This run uses the IHP SG13G2 PDK with a modified .lib file. The gates' delay, capacitance and power values were changed, so the results differ from those of the original IHP SG13G2. The other PDK files (.lef, .gds, wire RC) are unchanged.

File: config.mk
export PLATFORM = ihp-sg13g2
export DESIGN_NAME = reg_file_2r1w
export DESIGN_NICKNAME = d
export VERILOG_FILES = /design/src/rtl/regfile_pkg.sv /design/src/rtl/regfile_clr_seq.sv /design/src/rtl/reg_file_2r1w.sv
export SDC_FILE = /design/constraint.sdc
export NUM_CORES = 1
export LEC_CHECK = 0
export ABC_AREA = 1
export BUFFER_PORTS_ARGS = -buffer_cell sg13g2_buf_2
export CAP_MARGIN = 15
export CORE_ASPECT_RATIO = 0.9
export CORE_UTILIZATION = 57
export CTS_BUF_LIST = sg13g2_buf_4
export CTS_CLUSTER_DIAMETER = 40
export DETAILED_ROUTE_END_ITERATION = 10
export LIB_FILES = /design/modified/sg13g2_stdcell_typ_1p20V_25C.lib
export PLACE_DENSITY = 0.8
export SYNTH_ARGS = -nofsm -noshare
export SYNTH_HDL_FRONTEND = slang
export SYNTH_HIERARCHICAL = 1
export SYNTH_SLANG_ARGS = --single-unit
File: constraint.sdc
create_clock -name clk -period 5.7 [get_ports clk]
set_clock_uncertainty 0.1 [all_clocks]
set_input_delay 0.855 -clock clk [delete_from_list [all_inputs] [get_ports clk]]
set_output_delay 0.855 -clock clk [all_outputs]
set_load 0.02 [all_outputs]
File: src/rtl/regfile_pkg.sv
// regfile_pkg -- shared types and defaults for the 2-read/1-write register file.
//   DATA_W_DEF / ADDR_W_DEF : default data and address widths
//   RD_ADDR_MAX_W           : width of the raddr field in rd_port_t; ADDR_W must not exceed it
//   clr_state_e             : bulk-clear sequencer states
//   rd_port_t               : read-port request (enable + address)
package regfile_pkg;

  localparam int DATA_W_DEF    = 32;
  localparam int ADDR_W_DEF    = 3;
  localparam int RD_ADDR_MAX_W = 8;

  typedef enum logic [1:0] {
    ST_IDLE  = 2'd0,
    ST_CLEAR = 2'd1,
    ST_DONE  = 2'd2
  } clr_state_e;

  // raddr is sized for the largest supported array; narrower addresses are zero-extended.
  typedef struct packed {
    logic                     re;
    logic [RD_ADDR_MAX_W-1:0] raddr;
  } rd_port_t;

endpackage

File: src/rtl/regfile_clr_seq.sv
// regfile_clr_seq -- bulk-clear sequencer for reg_file_2r1w.
// Ports:
//   clk, rst  : clock, asynchronous active-high reset
//   clr_req   : level-sampled clear request (honoured only in IDLE)
//   clr_busy  : high while entries are being cleared (one entry per cycle)
//   clr_done  : one-cycle pulse after the last entry is cleared
//   clr_stb   : array clear strobe for entry clr_idx this cycle
//   clr_idx   : entry being cleared
//
// state    | meaning
// ST_IDLE  | waiting for clr_req; writes accepted
// ST_CLEAR | clearing entry idx, one per cycle, NUM_REGS cycles total
// ST_DONE  | clr_done pulse for one cycle; writes accepted
module regfile_clr_seq
  import regfile_pkg::*;
#(
  parameter int ADDR_W = ADDR_W_DEF
) (
  input  logic              clk,
  input  logic              rst,
  input  logic              clr_req,
  output logic              clr_busy,
  output logic              clr_done,
  output logic              clr_stb,
  output logic [ADDR_W-1:0] clr_idx
);

  localparam int NUM_REGS = 1 << ADDR_W;
  localparam logic [ADDR_W-1:0] IDX_LAST = ADDR_W'(NUM_REGS - 1);

  clr_state_e        state_q, state_d;
  logic [ADDR_W-1:0] idx_q, idx_d;

  always_ff @(posedge clk or posedge rst) begin
    if (rst) begin
      state_q <= ST_IDLE;
      idx_q   <= '0;
    end else begin
      state_q <= state_d;
      idx_q   <= idx_d;
    end
  end

  always_comb begin
    state_d = state_q;
    idx_d   = idx_q;
    case (state_q)
      ST_IDLE: begin
        if (clr_req) begin
          state_d = ST_CLEAR;
          idx_d   = '0;
        end
      end
      ST_CLEAR: begin
        // Stop on the last entry so idx never wraps within a sequence.
        if (idx_q == IDX_LAST) begin
          state_d = ST_DONE;
        end else begin
          idx_d = idx_q + ADDR_W'(1);
        end
      end
      ST_DONE: begin
        state_d = ST_IDLE;
      end
      default: begin
        state_d = ST_IDLE;
      end
    endcase
  end

  always_comb begin
    clr_busy = 1'b0;
    clr_done = 1'b0;
    clr_stb  = 1'b0;
    clr_idx  = idx_q;
    case (state_q)
      ST_CLEAR: begin
        clr_busy = 1'b1;
        clr_stb  = 1'b1;
      end
      ST_DONE: begin
        clr_done = 1'b1;
      end
      default: begin
      end
    endcase
  end

endmodule

File: src/rtl/reg_file_2r1w.sv
// reg_file_2r1w -- register file with two registered read ports, one write port
// and a sequenced bulk clear.
// Ports:
//   clk, rst          : clock, asynchronous active-high reset
//   we/waddr/wdata    : write port (writes dropped while clr_busy)
//   re_a/raddr_a      : read port A request; rdata_a valid one cycle later, held when re_a=0
//   re_b/raddr_b      : read port B request; rdata_b valid one cycle later, held when re_b=0
//   clr_req           : start bulk clear of all entries
//   clr_busy/clr_done : clear in progress / one-cycle completion pulse
// Build option:
//   REGFILE_BYPASS_EN : defined -> write-first (an accepted write is forwarded to a
//                       same-address read); undefined -> read-first (old value read).
module reg_file_2r1w
  import regfile_pkg::*;
#(
  parameter int DATA_W = DATA_W_DEF,
  parameter int ADDR_W = ADDR_W_DEF
) (
  input  logic              clk,
  input  logic              rst,
  input  logic              we,
  input  logic [ADDR_W-1:0] waddr,
  input  logic [DATA_W-1:0] wdata,
  input  logic              re_a,
  input  logic [ADDR_W-1:0] raddr_a,
  output logic [DATA_W-1:0] rdata_a,
  input  logic              re_b,
  input  logic [ADDR_W-1:0] raddr_b,
  output logic [DATA_W-1:0] rdata_b,
  input  logic              clr_req,
  output logic              clr_busy,
  output logic              clr_done
);

  localparam int NUM_REGS = 1 << ADDR_W;

  logic [DATA_W-1:0] mem_q [NUM_REGS];
  logic [DATA_W-1:0] rdata_a_q, rdata_a_d;
  logic [DATA_W-1:0] rdata_b_q, rdata_b_d;

  logic              clr_stb;
  logic [ADDR_W-1:0] clr_idx;
  logic              wr_en;
  rd_port_t          rd_a, rd_b;

  regfile_clr_seq #(
    .ADDR_W (ADDR_W)
  ) u_clr_seq (
    .clk      (clk),
    .rst      (rst),
    .clr_req  (clr_req),
    .clr_busy (clr_busy),
    .clr_done (clr_done),
    .clr_stb  (clr_stb),
    .clr_idx  (clr_idx)
  );

  // A write in the IDLE cycle that raises clr_req is still accepted, since busy
  // only goes high on the following edge.
  assign wr_en = we & ~clr_busy;

  always_comb begin
    rd_a.re    = re_a;
    rd_a.raddr = RD_ADDR_MAX_W'(raddr_a);
    rd_b.re    = re_b;
    rd_b.raddr = RD_ADDR_MAX_W'(raddr_b);
  end

  always_ff @(posedge clk or posedge rst) begin
    if (rst) begin
      for (int i = 0; i < NUM_REGS; i++) begin
        mem_q[i] <= '0;
      end
    end else if (clr_stb) begin
      mem_q[clr_idx] <= '0;
    end else if (wr_en) begin
      mem_q[waddr] <= wdata;
    end
  end

  always_comb begin
    rdata_a_d = rdata_a_q;
    if (rd_a.re) begin
      for (int i = 0; i < NUM_REGS; i++) begin
        if (rd_a.raddr == RD_ADDR_MAX_W'(i)) begin
          rdata_a_d = mem_q[i];
        end
      end
`ifdef REGFILE_BYPASS_EN
      if (wr_en && (rd_a.raddr == RD_ADDR_MAX_W'(waddr))) begin
        rdata_a_d = wdata;
      end
`endif
    end
  end

  always_comb begin
    rdata_b_d = rdata_b_q;
    if (rd_b.re) begin
      for (int i = 0; i < NUM_REGS; i++) begin
        if (rd_b.raddr == RD_ADDR_MAX_W'(i)) begin
          rdata_b_d = mem_q[i];
        end
      end
`ifdef REGFILE_BYPASS_EN
      if (wr_en && (rd_b.raddr == RD_ADDR_MAX_W'(waddr))) begin
        rdata_b_d = wdata;
      end
`endif
    end
  end

  always_ff @(posedge clk or posedge rst) begin
    if (rst) begin
      rdata_a_q <= '0;
      rdata_b_q <= '0;
    end else begin
      rdata_a_q <= rdata_a_d;
      rdata_b_q <= rdata_b_d;
    end
  end

  assign rdata_a = rdata_a_q;
  assign rdata_b = rdata_b_q;

endmodule

File: ihp-sg13g2_excerpts/config.mk
# Some lines of ihp-sg13g2/config.mk
# A value set with ?= is a default, which the design's own settings replace.
export DONT_USE_CELLS += \
sg13g2_lgcp_1 \
sg13g2_sighold \
sg13g2_slgcp_1 \
sg13g2_dfrbp_2
export MIN_ROUTING_LAYER    ?= Metal2
export MAX_ROUTING_LAYER    ?= Metal5
File: ihp-sg13g2_excerpts/tech.lef
# Some lines of ihp-sg13g2/lef/sg13g2_tech.lef
LAYER Metal2
  TYPE ROUTING ;
  DIRECTION VERTICAL ;
  PITCH 0.48 ;
  WIDTH 0.20 ;
END Metal2
LAYER Metal3
  TYPE ROUTING ;
  DIRECTION HORIZONTAL ;
  PITCH 0.42 ;
  WIDTH 0.20 ;
END Metal3
LAYER Metal4
  TYPE ROUTING ;
  DIRECTION VERTICAL ;
  PITCH 0.48 ;
  WIDTH 0.20 ;
END Metal4
LAYER Metal5
  TYPE ROUTING ;
  DIRECTION HORIZONTAL ;
  PITCH 0.42 ;
  WIDTH 0.20 ;
END Metal5
# Some lines of ihp-sg13g2/lef/sg13g2_stdcell.lef
SITE CoreSite
  CLASS CORE ;
  SIZE 0.48 BY 3.78 ;
END CoreSite
File: ihp-sg13g2_excerpts/setRC.tcl
# Some lines of ihp-sg13g2/setRC.tcl
# kohm/um and pF/um, for estimates until the routed wires are extracted.
set_layer_rc -layer Metal2 -resistance 2.53519E-03 -capacitance 1.69121E-04
set_layer_rc -layer Metal3 -resistance 1.54329E-03 -capacitance 1.82832E-04
set_layer_rc -layer Metal4 -resistance 6.31424E-04 -capacitance 1.66454E-04
set_layer_rc -layer Metal5 -resistance 6.84051E-04 -capacitance 8.57431E-05
set_wire_rc -signal -resistance 2.07259E-03 -capacitance 1.73072E-04
set_wire_rc -clock -resistance 2.48603E-03 -capacitance 1.44812E-04
File: ihp-sg13g2_excerpts/modified/cells.lib
/* Modified .lib (not the original IHP SG13G2 values) */
/* An excerpt, not the whole library; the values are the modified ones that the flow read. It holds,
   for a selection of cell families, the type with the most total area after synthesis. Some cells
   of the worst setup path after synthesis are included. Delay tables are given for some arcs of
   that path, cut to the rows and columns near its slews and loads. The other tables are samples,
   cut to their first index points. Other cells, attributes and tables are omitted. */
/* /design/modified/sg13g2_stdcell_typ_1p20V_25C.lib (modified) */
library (sg13g2_stdcell_typ_1p20V_25C) {
  delay_model : table_lookup;
  capacitive_load_unit (1,pf);
  leakage_power_unit : "1pW";
  time_unit : "1ns";
  voltage_unit : "1V";
  nom_voltage : 1.2;
  power_lut_template (POWER_7x7ds1) {
    variable_1 : input_transition_time;
    variable_2 : total_output_net_capacitance;
  }
  lu_table_template (TIMING_DELAY_7x7ds1) {
    variable_1 : input_net_transition;
    variable_2 : total_output_net_capacitance;
  }
  power_lut_template (passive_POWER_7x1ds1) {
    variable_1 : input_transition_time;
  }
  cell (sg13g2_a21oi_2) {
    area : 14.5152;
    pin (Y) {
      direction : "output";
      function : "!((A1*A2)+B1)";
      timing () {
        related_pin : "A1";
        timing_sense : negative_unate;
        timing_type : combinational;
        cell_fall (TIMING_DELAY_7x7ds1) {
          index_1 ("0.0186, 0.0966");
          index_2 ("0.001, 0.0468");
          values ( \
            "0.0321241, 0.11893", \
            "0.0567143, 0.156337" \
          );
        }
      }
    }
    pin (A1) {
      direction : "input";
      capacitance : 0.00424352;
    }
    pin (A2) {
      direction : "input";
      capacitance : 0.0044386;
    }
    pin (B1) {
      direction : "input";
      capacitance : 0.00411728;
    }
  }
  cell (sg13g2_a22oi_1) {
    area : 10.8486;
    cell_leakage_power : 170.804;
    pin (Y) {
      direction : "output";
      function : "!((A1*A2)+(B1*B2))";
      internal_power () {
        related_pin : "B2";
        rise_power (POWER_7x7ds1) {
          index_1 ("0.0186, 0.0966");
          index_2 ("0.001, 0.0234, 0.039");
          values ( \
            "0.0027888, 0.00305214, 0.00303943", \
            "0.00250341, 0.00280845, 0.00287356" \
          );
        }
      }
    }
    pin (A1) {
      direction : "input";
      capacitance : 0.00226564;
    }
    pin (A2) {
      direction : "input";
      capacitance : 0.00225985;
    }
    pin (B1) {
      direction : "input";
      capacitance : 0.00221765;
    }
    pin (B2) {
      direction : "input";
      capacitance : 0.00220123;
    }
  }
  cell (sg13g2_buf_8) {
    area : 23.5872;
    cell_leakage_power : 734.251;
    pin (X) {
      direction : "output";
      function : "A";
      timing () {
        related_pin : "A";
        timing_sense : positive_unate;
        timing_type : combinational;
        cell_fall (TIMING_DELAY_7x7ds1) {
          index_1 ("0.0186, 0.0966");
          index_2 ("0.001, 0.1872");
          values ( \
            "0.0466502, 0.0951522", \
            "0.0741465, 0.123544" \
          );
        }
      }
    }
    pin (A) {
      direction : "input";
      capacitance : 0.00625302;
    }
  }
  cell (sg13g2_dfrbpq_1) {
    area : 48.9888;
    cell_leakage_power : 510.516;
    pin (Q) {
      direction : "output";
      function : "IQ";
      timing () {
        related_pin : "CLK";
        timing_sense : non_unate;
        timing_type : rising_edge;
        cell_rise (TIMING_DELAY_7x7ds1) {
          index_1 ("0.0186, 0.0966, 0.174");
          index_2 ("0.001, 0.0234, 0.039");
          values ( \
            "0.151623, 0.214909, 0.256926", \
            "0.188067, 0.251911, 0.29404", \
            "0.212965, 0.276693, 0.318811" \
          );
        }
      }
    }
    pin (CLK) {
      direction : "input";
      capacitance : 0.00235423;
      internal_power () {
        rise_power (passive_POWER_7x1ds1) {
          index_1 ("0.0186, 0.0966, 0.174");
          values ( \
            "0.0143608, 0.0138587, 0.013893" \
          );
        }
      }
    }
    pin (D) {
      direction : "input";
      capacitance : 0.00120668;
    }
    pin (RESET_B) {
      direction : "input";
      capacitance : 0.00432366;
    }
    ff (IQ,IQN) {
      clear : "RESET_B'";
      clocked_on : "CLK";
      next_state : "D";
    }
  }
  cell (sg13g2_inv_1) {
    area : 5.4432;
    cell_leakage_power : 51.0326;
    pin (Y) {
      direction : "output";
      function : "!(A)";
    }
    pin (A) {
      direction : "input";
      capacitance : 0.00197854;
    }
  }
  cell (sg13g2_inv_16) {
    area : 34.4736;
    pin (Y) {
      direction : "output";
      function : "!(A)";
      timing () {
        related_pin : "A";
        timing_sense : negative_unate;
        timing_type : combinational;
        cell_rise (TIMING_DELAY_7x7ds1) {
          index_1 ("0.0186, 0.0966, 0.174");
          index_2 ("0.001, 0.3744");
          values ( \
            "0.018062, 0.0839785", \
            "0.0317126, 0.124033", \
            "0.0383296, 0.155886" \
          );
        }
      }
    }
    pin (A) {
      direction : "input";
      capacitance : 0.030043;
    }
  }
  cell (sg13g2_nand2_1) {
    area : 7.2576;
    cell_leakage_power : 103.994;
    pin (Y) {
      direction : "output";
      function : "!(A*B)";
    }
    pin (A) {
      direction : "input";
      capacitance : 0.00193357;
    }
    pin (B) {
      direction : "input";
      capacitance : 0.00199534;
    }
  }
  cell (sg13g2_nand3_1) {
    area : 9.072;
    pin (Y) {
      direction : "output";
      function : "!(A*B*C)";
      timing () {
        related_pin : "B";
        timing_sense : negative_unate;
        timing_type : combinational;
        cell_fall (TIMING_DELAY_7x7ds1) {
          index_1 ("0.0186, 0.0966");
          index_2 ("0.001, 0.0234, 0.039");
          values ( \
            "0.0501159, 0.177324, 0.264745", \
            "0.0745428, 0.209681, 0.297543" \
          );
        }
      }
    }
    pin (A) {
      direction : "input";
      capacitance : 0.00192945;
    }
    pin (B) {
      direction : "input";
      capacitance : 0.00201636;
    }
    pin (C) {
      direction : "input";
      capacitance : 0.00199604;
    }
  }
  cell (sg13g2_nor2b_2) {
    area : 12.7008;
    cell_leakage_power : 164.273;
    pin (Y) {
      direction : "output";
      function : "!(A+!B_N)";
      timing () {
        related_pin : "A";
        timing_sense : negative_unate;
        timing_type : combinational;
        cell_rise (TIMING_DELAY_7x7ds1) {
          index_1 ("0.0186, 0.0966, 0.174");
          index_2 ("0.001, 0.0468");
          values ( \
            "0.022427, 0.12185", \
            "0.0374529, 0.147637", \
            "0.0450433, 0.17215" \
          );
        }
      }
      internal_power () {
        related_pin : "B_N";
        rise_power (POWER_7x7ds1) {
          index_1 ("0.0186, 0.0966");
          index_2 ("0.001, 0.0468, 0.078");
          values ( \
            "0.00968736, 0.0102387, 0.0102167", \
            "0.00952927, 0.0100605, 0.0100655" \
          );
        }
      }
    }
    pin (A) {
      direction : "input";
      capacitance : 0.00397016;
    }
    pin (B_N) {
      direction : "input";
      capacitance : 0.00187633;
    }
  }
}
# results with the modified .lib
## The excerpt's cells in the synthesized netlist

Instances and area:

| library cell | count | area of all instances (um2) |
|---|---|---|
| dfrbpq_1 | 325 | 15921.4 |
| nor2b_2 | 257 | 3264.1 |
| a22oi_1 | 256 | 2777.2 |
| inv_1 | 384 | 2090.2 |
| buf_8 | 85 | 2004.9 |
| nand2_1 | 40 | 290.3 |
| a21oi_2 | 18 | 261.3 |
| inv_16 | 2 | 68.9 |
| nand3_1 | 2 | 18.1 |
| types not in the excerpt (19) | 1037 | 10505.4 |
| all cells | 2406 | 37201.9 |

## Cell delays on the worst setup path before layout

No wires, ideal clock.

- Path kind: input port to flip-flop
- Arrival at the input port: 0.8550 ns

Arc by arc:

| library cell | timing arc | transitions | input transition (ns) | fanout | load (pF) | cell delay (ns) | output arrival (ns) |
|---|---|---|---|---|---|---|---|
| buf_16 | A to X | fall to fall | 0.0000 | 4 | 0.0394 | 0.0452 | 0.9002 |
| inv_16 | A to Y | fall to rise | 0.0168 | 5 | 0.0122 | 0.0197 | 0.9199 |
| nand3_1 | B to Y | rise to fall | 0.0114 | 1 | 0.0062 | 0.0770 | 0.9969 |
| buf_8 | A to X | fall to fall | 0.0699 | 4 | 0.0314 | 0.0728 | 1.0696 |
| inv_8 | A to Y | fall to rise | 0.0214 | 1 | 0.0127 | 0.0201 | 1.0897 |
| buf_16 | A to X | rise to rise | 0.0142 | 7 | 0.0464 | 0.0465 | 1.1362 |
| buf_16 | A to X | rise to rise | 0.0187 | 10 | 0.0496 | 0.0486 | 1.1848 |
| a21oi_2 | A1 to Y | rise to fall | 0.0194 | 1 | 0.0018 | 0.0340 | 1.2188 |
| nor2b_2 | B_N to Y | fall to fall | 0.0245 | 1 | 0.0039 | 0.0559 | 1.2747 |
| nor2b_2 | A to Y | fall to rise | 0.0176 | 1 | 0.0040 | 0.0288 | 1.3035 |
| nor2_2 | B to Y | rise to fall | 0.0264 | 1 | 0.0039 | 0.0186 | 1.3221 |
| nor2b_2 | A to Y | fall to rise | 0.0182 | 1 | 0.0041 | 0.0290 | 1.3511 |
| nor2b_2 | A to Y | rise to fall | 0.0266 | 1 | 0.0039 | 0.0188 | 1.3699 |
| nor2b_2 | A to Y | fall to rise | 0.0178 | 1 | 0.0040 | 0.0288 | 1.3987 |
| nor2_2 | B to Y | rise to fall | 0.0265 | 1 | 0.0012 | 0.0160 | 1.4147 |

- Arrival: 1.4147 ns
- Data required time: 5.4881 ns
- Slack: 4.0734 ns

# results with the modified .lib
==> impl_metrics.env <==
export IMPL_ant_nets=0
export IMPL_htreeDepth=4
export IMPL_yosys_area_top_type="dfrbpq_1"
export IMPL_path_clk_slew_ns=0.03
export IMPL_areaGrowthSynthToFinish_pct=1.63
export IMPL_drc_errors=0
export IMPL_synthTopCellsByArea="dfrbpq_1 (43%), nor2b_2 (8.8%), a22oi_1 (7.5%), a21oi_1 (5.9%), inv_1 (5.6%)"
export IMPL_n_tap_cell=0
export IMPL_die_w_um=304
export IMPL_cts_resized_gates=0
export IMPL_dp_hpwl_mm=60.4
export IMPL_dr_wl_metal4_mm=4.31
export IMPL_avgRoutedWirePerCell_um=28.7
export IMPL_grt_max_degree=17
export IMPL_final_area_sq_um=37800
export IMPL_synth_warnings=4
export IMPL_cts_sinks=325
export IMPL_avgSynthCellArea_sq_um=15.5
export IMPL_fp_dieH_um=277
export IMPL_worstHoldPathCells=2
export IMPL_fin_tns_setup_ns=0
export IMPL_start_util=0.581
export IMPL_rsz0062_at_grt="no"
export IMPL_ios=113
export IMPL_portBuffers=112
export IMPL_syn_num_nets=2453
export IMPL_slew_headroom=0.813
export IMPL_rows=63
export IMPL_cpMaxStageDelayCell="nor3_1"
export IMPL_hp_start="rdata_b[6]"
export IMPL_fmax_ghz=0.499
export IMPL_clockBufferDepth=3
export IMPL_die_area_sq_um=84400
export IMPL_grt_overflow=0
export IMPL_diodes=0
export IMPL_p_per_area_nw_per_um2=245
export IMPL_cp_cell_sequence="buf_2 -> nor3_1 -> buf_1 -> buf_1 -> buf_1 -> a21oi_1 -> nor2b_2 -> nor2b_2 -> nor2_2"
export IMPL_synth_top_area_frac=0.428
export IMPL_yosysSeqAreaShare=0.428
export IMPL_drv_fanout=1
export IMPL_via_count=17200
export IMPL_holdPathEnd="rdata_b[6]"
export IMPL_wl_metal3_mm=35.7
export IMPL_synth_cell_types=28
export IMPL_core_region_area_sq_um=64000
export IMPL_critPathMaxFanout=8
export IMPL_grt_pass1_wl_mm=120
export IMPL_ys_ff_latch=325
export IMPL_synth_cells=2406
export IMPL_gp_congestion=0.530
export IMPL_fin_util=0.591
export IMPL_maxCapViolations=0
export IMPL_yosys_most_used_dff="dfrbpq_1"
export IMPL_cpPeakStageDelay_ns=0.38
export IMPL_p_leak_nw=1400
export IMPL_post_route_min_period_ns=2.00
export IMPL_crit_top_cell="buf_1"
export IMPL_cts_hold_buffers=0
export IMPL_reg2reg_to="mem_q[36]"
export IMPL_vdd_ir_drop_max_mv=4.43
export IMPL_worstPathArrival_ns=2.09
export IMPL_first_pass_iters=5
export IMPL_critPathLaunchType="input pin"
export IMPL_drt_first_iter_violations=1157
export IMPL_tritoncts="built"
export IMPL_track_usage=0.118
export IMPL_grt_pass1_vias=17500
export IMPL_required_ns=5.79
export IMPL_regToRegStartpoint="u_clr_seq/state_q[0]"
export IMPL_cts_root_buf="buf_4"
export IMPL_criticalPathCategory="input pin to register"
export IMPL_netlist_area_sq_um=37200
export IMPL_clk_latency_ns=0.29
export IMPL_synthTopCellsByCount="inv_1 (384), dfrbpq_1 (325), nor2b_2 (257)"
export IMPL_final_layout_size_suffix_gt1_frac=0.255
export IMPL_tightestPinTransition_ns=0.470
export IMPL_synth_most_common_cell="inv_1"
export IMPL_topRoutingLayerUsed="Metal5"
export IMPL_period_share=0.351
export IMPL_hp_class="register to register"
export IMPL_hold_viol=0
export IMPL_slew_violations=0
export IMPL_rrSetupSlack_ns=4.07
export IMPL_post_drt_via_cell_ratio=6.40
export IMPL_antenna_found_initial=0
export IMPL_status="finished with violations"
export IMPL_violations="max-fanout violations"
export IMPL_cts_made_buffers=80
export IMPL_postPlaceCellArea_sq_um=36100
export IMPL_end_kind="register"
export IMPL_routed_wl_mm=77.1
export IMPL_post_cts_setup_buffer_count=0
export IMPL_wl_metal2_mm=36.9
export IMPL_setup_viol=0
export IMPL_ff2ff_path_depth=11
export IMPL_fin_nets=2689
[layout by cell type, fill, tap and decap left out, drive strengths merged]
cell type and count:
a21o 9, a21oi 260, a221oi 27, a22oi 256, buf 473, dfrbpq 325, inv 445, nand2 46
nand3 2, nand3b 1, nand4 4, nor2 336, nor2b 383, nor3 111, nor4 8
[sequential cells by signal, indices dropped and copies added, names as in the netlist]
register / cells
mem_q: 256
rdata_a: 32
rdata_b: 32
u_clr_seq/clr_idx: 3
u_clr_seq/state_q: 2
[final cells by class]
cell class                      instances  area [sq um]
Inverter                              408          2380
Timing Repair Buffer                  384          2990
Clock buffer                           89          1290
Clock inverter                         37           439
Multi-Input combinational cell       1443         14800
Sequential cell                       325         15900
Fill cell                            3346         26200
[layer usage]
metal   global-route usage  vias up
Metal5                   0        -
Metal4             0.00626       20
Metal3               0.197      686
Metal2               0.279     8004
Metal1                   -     8475
[where the power goes]
group | switching (mW) | total, mW | internal, mW
Combinational | 1.03 | 1.92 | 0.887
Sequential | 0.311 | 5.78 | 5.47
Clock | 0.586 | 1.56 | 0.971
[cell families (layout without fill, tap and decap cells)]
family / Yosys count / after routing / synth area share
buf+inv: 638 / 918 / 0.175
flops: 325 / 325 / 0.428
simple gates: 891 / 891 / 0.243
compound gates: 552 / 552 / 0.154
[critical path, delay by kind of cell]
kind | cells | cell delay (ns)
AOI/OAI and AO/OA | 1 | 0.09
buffers and inverters | 4 | 0.63
and+or+nand+nor | 4 | 0.51
[worst max path at each step]
| stage | startpoint | depth (start not counted) | end |
|---|---|---|---|
| 6_report | raddr_b[0] | 9 | rdata_b[3] |
| 5_1_grt | raddr_a[2] | 13 | rdata_a[16] |
| 4_1_cts | raddr_b[0] | 9 | rdata_b[3] |
| 3_5_place_dp | raddr_b[0] | 9 | rdata_b[3] |
| 3_3_place_gp | raddr_b[0] | 9 | rdata_b[7] |
| 2_1_floorplan | rst | 1 | mem_q[0] |
[stage by stage]
step	setup slack [ns]	cells	hold slack [ns]	total power [mW]
after CTS	3.77	2686	0.165	9.21
after global routing	3.68	2686	0.177	9.61
final	3.70	2686	0.164	9.26
after floorplan	0.200	2406	0.157	7.32
after global placement	3.49	2560	0.151	7.61
after detailed placement	3.44	2560	0.154	7.69
No activity file was read; power rests on OpenSTA's default activity.
